===== src/rtl/divider_4bit_seq.sv =====
// Sequential unsigned restoring divider: one quotient bit per clock, start/done handshake.
// Optional DIV_EARLY_EXIT_EN: when dividend < divisor, go straight to DONE and skip CALC.
module divider_4bit_seq #(
    parameter int WIDTH = 4
) (
    input  logic             clk,
    input  logic             rst_n,
    input  logic             start,
    input  logic [WIDTH-1:0] dividend,
    input  logic [WIDTH-1:0] divisor,
    output logic             busy,
    output logic             done,
    output logic [WIDTH-1:0] quotient,
    output logic [WIDTH-1:0] remainder,
    output logic             div_by_zero
);
    localparam int CW = $clog2(WIDTH);

    typedef enum logic [1:0] {IDLE, CALC, DONE} state_t;

    state_t           state, state_nxt;
    logic [CW-1:0]    cnt;
    logic [WIDTH-1:0] pr, wd, dvs;
    logic [WIDTH-1:0] pr_nxt, wd_nxt;
    logic [WIDTH:0]   sh_pr, trial;
    logic             accept, zero_div, early, last;

    assign accept   = start && (state == IDLE || state == DONE);
    assign zero_div = (divisor == '0);
    assign last     = (cnt == CW'(WIDTH - 1));
`ifdef DIV_EARLY_EXIT_EN
    assign early    = !zero_div && (dividend < divisor);
`else
    assign early    = 1'b0;
`endif

    // The partial remainder is always below the divisor, so the shifted value
    // is below 2*divisor and WIDTH+1 bits are enough for the trial subtraction.
    assign sh_pr  = {pr, wd[WIDTH-1]};
    assign trial  = sh_pr - {1'b0, dvs};
    assign pr_nxt = trial[WIDTH] ? sh_pr[WIDTH-1:0] : trial[WIDTH-1:0];
    assign wd_nxt = {wd[WIDTH-2:0], ~trial[WIDTH]};

    always_ff @(posedge clk or negedge rst_n) begin
        if (!rst_n) state <= IDLE;
        else        state <= state_nxt;
    end

    always_comb begin
        state_nxt = state;
        case (state)
            IDLE:    if (start) state_nxt = (zero_div || early) ? DONE : CALC;
            CALC:    if (last)  state_nxt = DONE;
            DONE:    if (start) state_nxt = (zero_div || early) ? DONE : CALC;
                     else       state_nxt = IDLE;
            default: state_nxt = IDLE;
        endcase
    end

    always_comb begin
        busy = (state == CALC);
        done = (state == DONE);
    end

    always_ff @(posedge clk or negedge rst_n) begin
        if (!rst_n) begin
            cnt         <= '0;
            pr          <= '0;
            wd          <= '0;
            dvs         <= '0;
            quotient    <= '0;
            remainder   <= '0;
            div_by_zero <= 1'b0;
        end else if (accept) begin
            if (zero_div) begin
                quotient    <= '1;
                remainder   <= dividend;
                div_by_zero <= 1'b1;
            end else if (early) begin
                quotient    <= '0;
                remainder   <= dividend;
                div_by_zero <= 1'b0;
            end else begin
                wd  <= dividend;
                dvs <= divisor;
                pr  <= '0;
                cnt <= '0;
            end
        end else if (state == CALC) begin
            pr  <= pr_nxt;
            wd  <= wd_nxt;
            cnt <= cnt + 1'b1;
            if (last) begin
                quotient    <= wd_nxt;
                remainder   <= pr_nxt;
                div_by_zero <= 1'b0;
            end
        end
    end
endmodule


===== config.mk =====
export PLATFORM = asap7
export DESIGN_NAME = divider_4bit_seq
export DESIGN_NICKNAME = d
export VERILOG_FILES = /design/src/rtl/divider_4bit_seq.sv
export SDC_FILE = /design/constraint.sdc
export NUM_CORES = 1
export LEC_CHECK = 0
export ABC_AREA = 1
export BUFFER_PORTS_ARGS = -buffer_cell BUFx2_ASAP7_75t_R
export CAP_MARGIN = 20
export CORE_MARGIN = 1.5
export CORE_UTILIZATION = 57
export CORNER = WC
export CTS_BUF_LIST = BUFx8_ASAP7_75t_R BUFx16f_ASAP7_75t_R
export DETAILED_ROUTE_END_ITERATION = 16
export PLACE_DENSITY = 0.84
export SKIP_LAST_GASP = 1
export SLEW_MARGIN = 10
export SYNTH_ARGS = -nofsm -noshare
export SYNTH_HDL_FRONTEND = slang
export SYNTH_SLANG_ARGS = --single-unit

===== constraint.sdc =====
# times in ps, capacitances in fF
create_clock -name clk -period 630 [get_ports clk]
set_input_delay 63 -clock clk [delete_from_list [all_inputs] [get_ports clk]]
set_output_delay 63 -clock clk [all_outputs]
set_load 3 [all_outputs]

==> flow_metrics.py, run 1 <==
metrics = {
    "outcome": {
        "status": "finished, final reports clean",
    },
    "clocking": {
        "path_clk_slew_ps": 28,
        "htree_levels": 1,
        "cts_setup_buffers": 0,
        "cts.repair.resized": 0,
        "cts_buffers": 3,
        "clkLatencyLatePin_ps": 66,
        "cts_hold_buffers": 0,
        "cts_tree": "built",
        "clock-sinks": 25,
        "cts_root_buf": "BUFx8",
        "cts.path.max_buffers": 2,
    },
    "floorplan": {
        "core-area_um2": 36.25,
        "initial_core_util_pct": 59.81,
        "die_x_um": 9.167,
        "num_io_pins": 22,
        "die_h_um": 9.167,
        "design.die.area_um2": 84.03,
        "row_count": 22,
    },
    "pwr": {
        "finalPower_uw": 264.4,
        "cellLeakagePower_uw": 0.2180,
        "ir_drop_uv": 3281,
        "p_per_area_nw_per_um2": 10250,
    },
    "timing": {
        "tightestPinTransition_ps": 176.0,
        "hold_viol": 0,
        "relSlewSlack_pct": 45.00,
        "skew_ps": 3.688,
        "slew_viol_final": 0,
        "fin_tns_setup_ps": 0,
        "rsz0062_at_grt": "false",
        "period_share_pct": 82.90,
        "max_freq_mhz": 1915,
        "setup_ws_ps": 107.7,
        "fin_crit_ps": 522.3,
        "setup_violations": 0,
    },
    "critical_path": {
        "end_kind": "flip-flop",
        "critPathLaunchType": "flip-flop",
        "crit_path_frequent_cell": "NAND2x1",
        "slowest_stage": "DFFASRHQNx1",
        "cpPeakStageDelay_ps": 110,
        "worstPathCellList": "INVx1, NOR2x1, FAx1, INVx1, NAND2x1, NAND2x1, OAI21x1, NAND2x1, NAND2x1, AOI21x1, OAI21x1",
        "cp_max_fo": 5,
        "r2r_slack_ps": 108,
        "cpLargestDelayFamily": "simple AND/OR/NAND/NOR gates",
        "critPathArrivalTime_ps": 560,
        "worstSetupPathType": "flip-flop to flip-flop",
        "path_buf_inv": 2,
        "cp.required_ps": 668,
    },
    "global_routing": {
        "grt_use_total_pct": 5.911,
        "grt_max_degree": 26,
        "grt_pass1_wl_um": 661,
        "grt_pass1_vias": 1454,
        "gr-total-overflow": 0,
    },
    "drt": {
        "wl_m2_um": 131,
        "m4_wirelength_um": 37,
        "postRouteAntennaNets": 0,
        "vias": 1513,
        "firstDrtPassIters": 3,
        "drt_iter0_drc": 46,
        "m3_length_um": 195,
        "drc": 0,
        "vias_per_cell": 6.101,
        "totalWireLength_um": 381,
        "wl_per_cell_um": 1.536,
    },
    "cells_and_area": {
        "multi_input_area_um2": 10.51,
        "n_fill_cell": 184,
        "fin_cells": 248,
        "finalNetCount": 218,
        "drive_above_1_share_pct": 22.06,
        "syn_to_final_growth_pct": 18.97,
        "n_antenna_cell": 0,
        "seqCellArea_um2": 9.477,
    },
    "place": {
        "io_buffers": 21,
        "dp_slack_ps": 110.5,
        "dp_hpwl_um": 304.4,
        "place_congestion": 0.4856,
        "placedCellCount": 244,
    },
    "hold_path": {
        "hold_path_class": "input port to async pin",
    },
    "logic_synthesis": {
        "synth_warnings": 1,
        "ys_ff_latch": 25,
        "synthTopCellsByArea": "DFFASRHQNx1 (44%), AOI21x1 (9.7%), AO21x1 (6.5%)",
        "synth_top_area_cell": "DFFASRHQNx1",
        "synth.distinct_cells": 23,
        "seq_area_frac_synth_pct": 43.71,
        "synth_cells": 158,
        "netlist_area_um2": 21.68,
        "syn-mean-instance-area_um2": 0.1372,
        "netlist.area_leader.share_pct": 43.71,
    },
    "run": {
        "max_cap_viol_count": 0,
    },
}
[cell usage in the layout, fill, tap and decap left out]
cell type and n:
DFFASRHQNx1 25, TIEHIx1 25, INVx1 22, BUFx2 21, AOI21x1 18, AO21x1 16, NOR2x1 13, NAND2x1 12
OAI21x1 12, AND3x1 12, AND2x2 5, INVx2 4, OA21x2 3, BUFx8 3, AND2x4 2, XNOR2x2 2
INVx4 2, FAx1 2, AOI22x1 1, OR4x2 1, NAND2x2 1, OR3x1 1, OA211x2 1
[where the power goes]
| part | total [uW] | switching [uW] | leakage [uW] | internal (uW) |
|---|---|---|---|---|
| clock network | 25.5 | 12.1 | 0.0113 | 13.4 |
| logic | 158 | 92.2 | 0.148 | 65.8 |
| registers | 80.8 | 17.5 | 0.0586 | 63.2 |
| total | 264 | 122 | 0.218 | 142 |
[metrics by stage]
stage	util, %	cell area [um2]	hold slack [ps]
after floorplan	-	22.73	34.75
after global placement	69.47	25.18	82.20
after detailed placement	69.47	25.18	83.24
after CTS	71.16	25.79	25.09
after global routing	71.16	25.79	26.75
final	71.16	25.79	21.74
[state kept, by name (all words and copies together), names as in the netlist]
name,count
div_by_zero,1
wd,4
cnt,2
dvs,4
quotient,4
state,2
pr,4
remainder,4
[worst register-to-register path, delay by kind of cell (launching register included)]
family                   cells  stage delay, ps
buffers and inverters        2              78
AND/OR/NAND/NOR              5             163
adder cells (fa/ha/maj)      1              68
AO/OA/AOI/OAI                3              76
flip-flops                   1             110
[layout make-up]
cell class,count,area share (%)
inverter,27,4.975
timing repair buffer,21,5.936
clock inverter,1,0.3392
tap,44,4.975
tie,25,4.240
sequential,25,36.74
multi-input combinational,102,40.76
clock buffer,3,2.035
[final timing paths]
path / startpoint / end / cells after the start
min: rst_n / quotient[3] / 1
min in group clk: divisor[2] / dvs[2] / 2
max: wd[3] / wd[0] / 11
max in group asynchronous: rst_n / dvs[2] / 1
max reg2reg: wd[3] / wd[0] / 11
min reg2reg: quotient[1] / quotient[1] / 1
[per-layer routing]
metal,part of all wire [%],track usage [%]
M7,0,0
M6,0,0
M5,4.2,2.367
M4,9.7,2.093
M3,51,11.83
M2,34,12.51
[cells in the mapped netlist]
| library cell | instances |
|---|---|
| DFFASRHQNx1 | 25 |
| INVx1 | 22 |
| AOI21x1 | 18 |
| AO21x1 | 16 |
| NOR2x1 | 13 |
| AND3x1 | 12 |
| NAND2x1 | 12 |
| OAI21x1 | 12 |
| AND2x2 | 5 |
| INVx2 | 4 |
| OA21x2 | 3 |
| AND2x4 | 2 |
| BUFx6f | 2 |
| FAx1 | 2 |
| XNOR2x2 | 2 |
| AOI22x1 | 1 |
| BUFx2 | 1 |
| INVx4 | 1 |
| NAND2x2 | 1 |
| OA211x2 | 1 |
| OR3x1 | 1 |
| OR4x2 | 1 |
| TIEHIx1 | 1 |
[cell families (layout without fill, tap and decap cells)]
kind of cell	count (synthesis)	in the layout	synth area share, %
buffers and inverters	30	52	7.599
other	1	25	0.2017
adder cells (fa/ha/maj)	2	2	1.883
flip-flops	25	25	43.71
AO/OA/AOI/OAI	51	51	25.22
AND/OR/NAND/NOR	47	47	19.91
XOR/XNOR	2	2	1.479
Note: power is estimated with default switching activity, not from simulation.
==> run 2, diff against run 1 <==
Settings changed: ABC_AREA 1 to 0.
Clock period 630 ps to 530 ps, I/O delays scaled along.
==> run 2 against run 1 <==
Clock skew is essentially flat. Non-clock buffer count grew 7. Wire length grew 0.79%. Critical endpoint is now pr[3]. Largest power group unchanged.
==> flow_metrics.py, run 2 <==
metrics = {
    "logic_synthesis": {
        "synth_warnings": 1,
        "ys_ff_latch": 25,
        "synth-main-ff-cell": "DFFASRHQNx1",
        "post-synth-top-count-cell": "DFFASRHQNx1",
        "syn-mean-instance-area_um2": 0.1486,
        "seq_area_frac_synth_pct": 44.92,
        "synth_cells": 142,
        "netlist.area_leader.share_pct": 44.92,
        "synthTopCellsByArea": "DFFASRHQNx1 (45%), NAND2x1 (6.2%), AOI21x1 (5.0%)",
        "synth.distinct_cells": 36,
        "synth_common_cells": "DFFASRHQNx1 (25), INVx1 (15), NAND2x1 (15), AND3x1 (10), AOI21x1 (9)",
        "netlist_area_um2": 21.10,
        "ys_async_sr_fraction_pct": 100.0,
        "synth_top_area_cell": "DFFASRHQNx1",
    },
    "timing": {
        "period_share_pct": 98.38,
        "setup_ws_ps": 8.612,
        "max_freq_mhz": 1918,
        "setup_violations": 0,
        "fin_crit_ps": 521.4,
        "rsz0062_at_grt": "true",
        "relSlewSlack_pct": 48.90,
        "slew_viol_final": 0,
        "tightestPinTransition_ps": 163.5,
        "skew_ps": 3.708,
        "hold_viol": 0,
    },
    "pwr": {
        "ir_drop_uv": 4033,
        "p_per_area_nw_per_um2": 11940,
        "combPwrFrac_pct": 58.2,
        "switchingPower_uw": 130.0,
        "switching_share_pct": 42.51,
        "power.internal_uw": 175.6,
        "cellLeakagePower_uw": 0.2188,
        "p_clk_share_pct": 9.9,
        "p_seq_share_pct": 31.9,
        "finalPower_uw": 305.8,
    },
    "critical_path": {
        "cp.required_ps": 568,
        "critPathLaunchType": "flip-flop",
        "r2r_cells": 9,
        "r2r-end": "pr[3]",
        "startpoint": "dvs[0]",
        "path_depth": 9,
        "crit_end": "pr[3]",
        "worstPathCellList": "INVx2, AND2x4, FAx1, OR2x2, AO221x1, AO21x2, AND3x1, XNOR2x1, AO32x1",
        "slowest_stage": "DFFASRHQNx1",
        "cpLargestDelayFamily": "compound AO/OA/AOI/OAI gates",
        "cp_max_fo": 7,
        "path_buf_inv": 1,
        "end_kind": "flip-flop",
        "cpPeakStageDelay_ps": 93,
        "r2r-start": "dvs[0]",
        "critPathArrivalTime_ps": 559,
        "worstSetupPathType": "flip-flop to flip-flop",
        "r2r_slack_ps": 9,
    },
    "cells_and_area": {
        "final_cell_area_um2": 25.60,
        "drive_above_1_share_pct": 32.29,
        "final_common_cell": "BUFx2",
        "n_antenna_cell": 0,
        "final_cell_mix": "BUFx2 (28), DFFASRHQNx1 (25), TIEHIx1 (25), NAND2x1 (15), INVx1 (14)",
        "syn_to_final_growth_pct": 21.36,
        "finalNetCount": 206,
        "n_fill_cell": 190,
    },
    "clocking": {
        "cts_buffers": 3,
        "clock-sinks": 25,
        "cts_root_buf": "BUFx8",
        "cts_hold_buffers": 0,
        "cts.path.max_buffers": 2,
        "cts_tree": "built",
        "path_clk_slew_ps": 28,
        "htree_levels": 1,
        "clkLatencyLatePin_ps": 66,
    },
    "global_routing": {
        "grt_pass1_wl_um": 629,
        "gr-total-overflow": 0,
        "grt_pass1_vias": 1373,
        "grt_use_total_pct": 6.072,
        "grt_max_degree": 26,
    },
    "floorplan": {
        "die_h_um": 9.083,
        "design.die.area_um2": 82.50,
        "num_io_pins": 22,
        "row_count": 22,
        "core-area_um2": 35.93,
        "die_x_um": 9.083,
        "initial_core_util_pct": 58.73,
    },
    "drt": {
        "m3_length_um": 192,
        "wl_m2_um": 135,
        "vias_per_cell": 6.085,
        "firstDrtPassIters": 3,
        "totalWireLength_um": 384,
        "wl_per_cell_um": 1.627,
        "drc": 0,
        "postRouteAntennaNets": 0,
        "m4_wirelength_um": 41,
        "drt_iter0_drc": 40,
        "vias": 1436,
    },
    "run": {
        "max_cap_viol_count": 0,
    },
    "place": {
        "place_congestion": 0.4869,
        "dp_slack_ps": 5.045,
        "dp_hpwl_um": 301.2,
        "io_buffers": 21,
        "placed_area_um2": 24.70,
    },
    "hold_path": {
        "hold_path_class": "input port to async pin",
    },
    "outcome": {
        "status": "finished, final reports clean",
    },
}
-- run 2: kinds of logic (layout without fill, tap and decap cells) --
family	after synthesis	after routing	share of synthesized area (%)
xor+xnor	3	3	2.419
flops	25	25	44.92
buf+inv	25	51	6.842
compound gates	39	39	21.56
other cells	1	25	0.2073
fa+ha+maj	2	2	1.935
simple gates	47	47	22.11
-- run 2: how the worst min path moves through the flow --
| stage | startpoint | end | slack [ps] | depth (start not counted) |
|---|---|---|---|---|
| after global placement | remainder[1] | remainder[1] | 84 | 1 |
| after CTS | rst_n | wd[1] | 14 | 1 |
| after floorplan | rst_n | cnt[0] | 25 | 0 |
| final | rst_n | quotient[2] | 11 | 1 |
| after detailed placement | div_by_zero | div_by_zero | 85 | 1 |
| after global routing | rst_n | quotient[3] | 17 | 1 |
-- run 2: stage by stage --
step / utilization [%] / setup TNS (ps) / hold slack [ps] / instances
floorplan: - / -27.91 / 24.75 / 166
global placement: 68.75 / 0 / 83.54 / 229
detailed placement: 68.75 / 0 / 84.51 / 229
CTS: 70.45 / 0 / 13.95 / 233
global route: 71.27 / -8.322 / 17.42 / 236
finish: 71.27 / 0 / 11.48 / 236
-- run 2: cell type report --
type	count	area, um2	share of cell area [%]
Multi-Input combinational cell	91	10.19	39.81
Sequential cell	25	9.477	37.02
Timing Repair Buffer	28	2.041	7.973
Tap cell	44	1.283	5.011
Tie cell	25	1.094	4.271
Inverter	19	0.9040	3.531
Clock buffer	3	0.5249	2.050
Clock inverter	1	0.08748	0.3417
-- run 2: power by group through the flow --
stage	registers (uW)	clock network (uW)	logic, uW
final	97.6	30.2	178
after global routing	99.4	31.7	186
after CTS	97.4	30.6	174
after detailed placement	98.3	0	173
after global placement	97.7	0	171
after floorplan	95.6	0	154
-- run 2: repair_timing --
item	CTS	global route
setup buffers	0	3
endpoints found under the setup margin	0	4
gates resized for setup	0	2
-- run 2: metal layers --
layer,part of all wire (%),global-route usage (%)
M2,35,13.05
M3,50,12.53
M4,11,2.055
M5,3.6,1.923
M6,0,0
M7,0,0
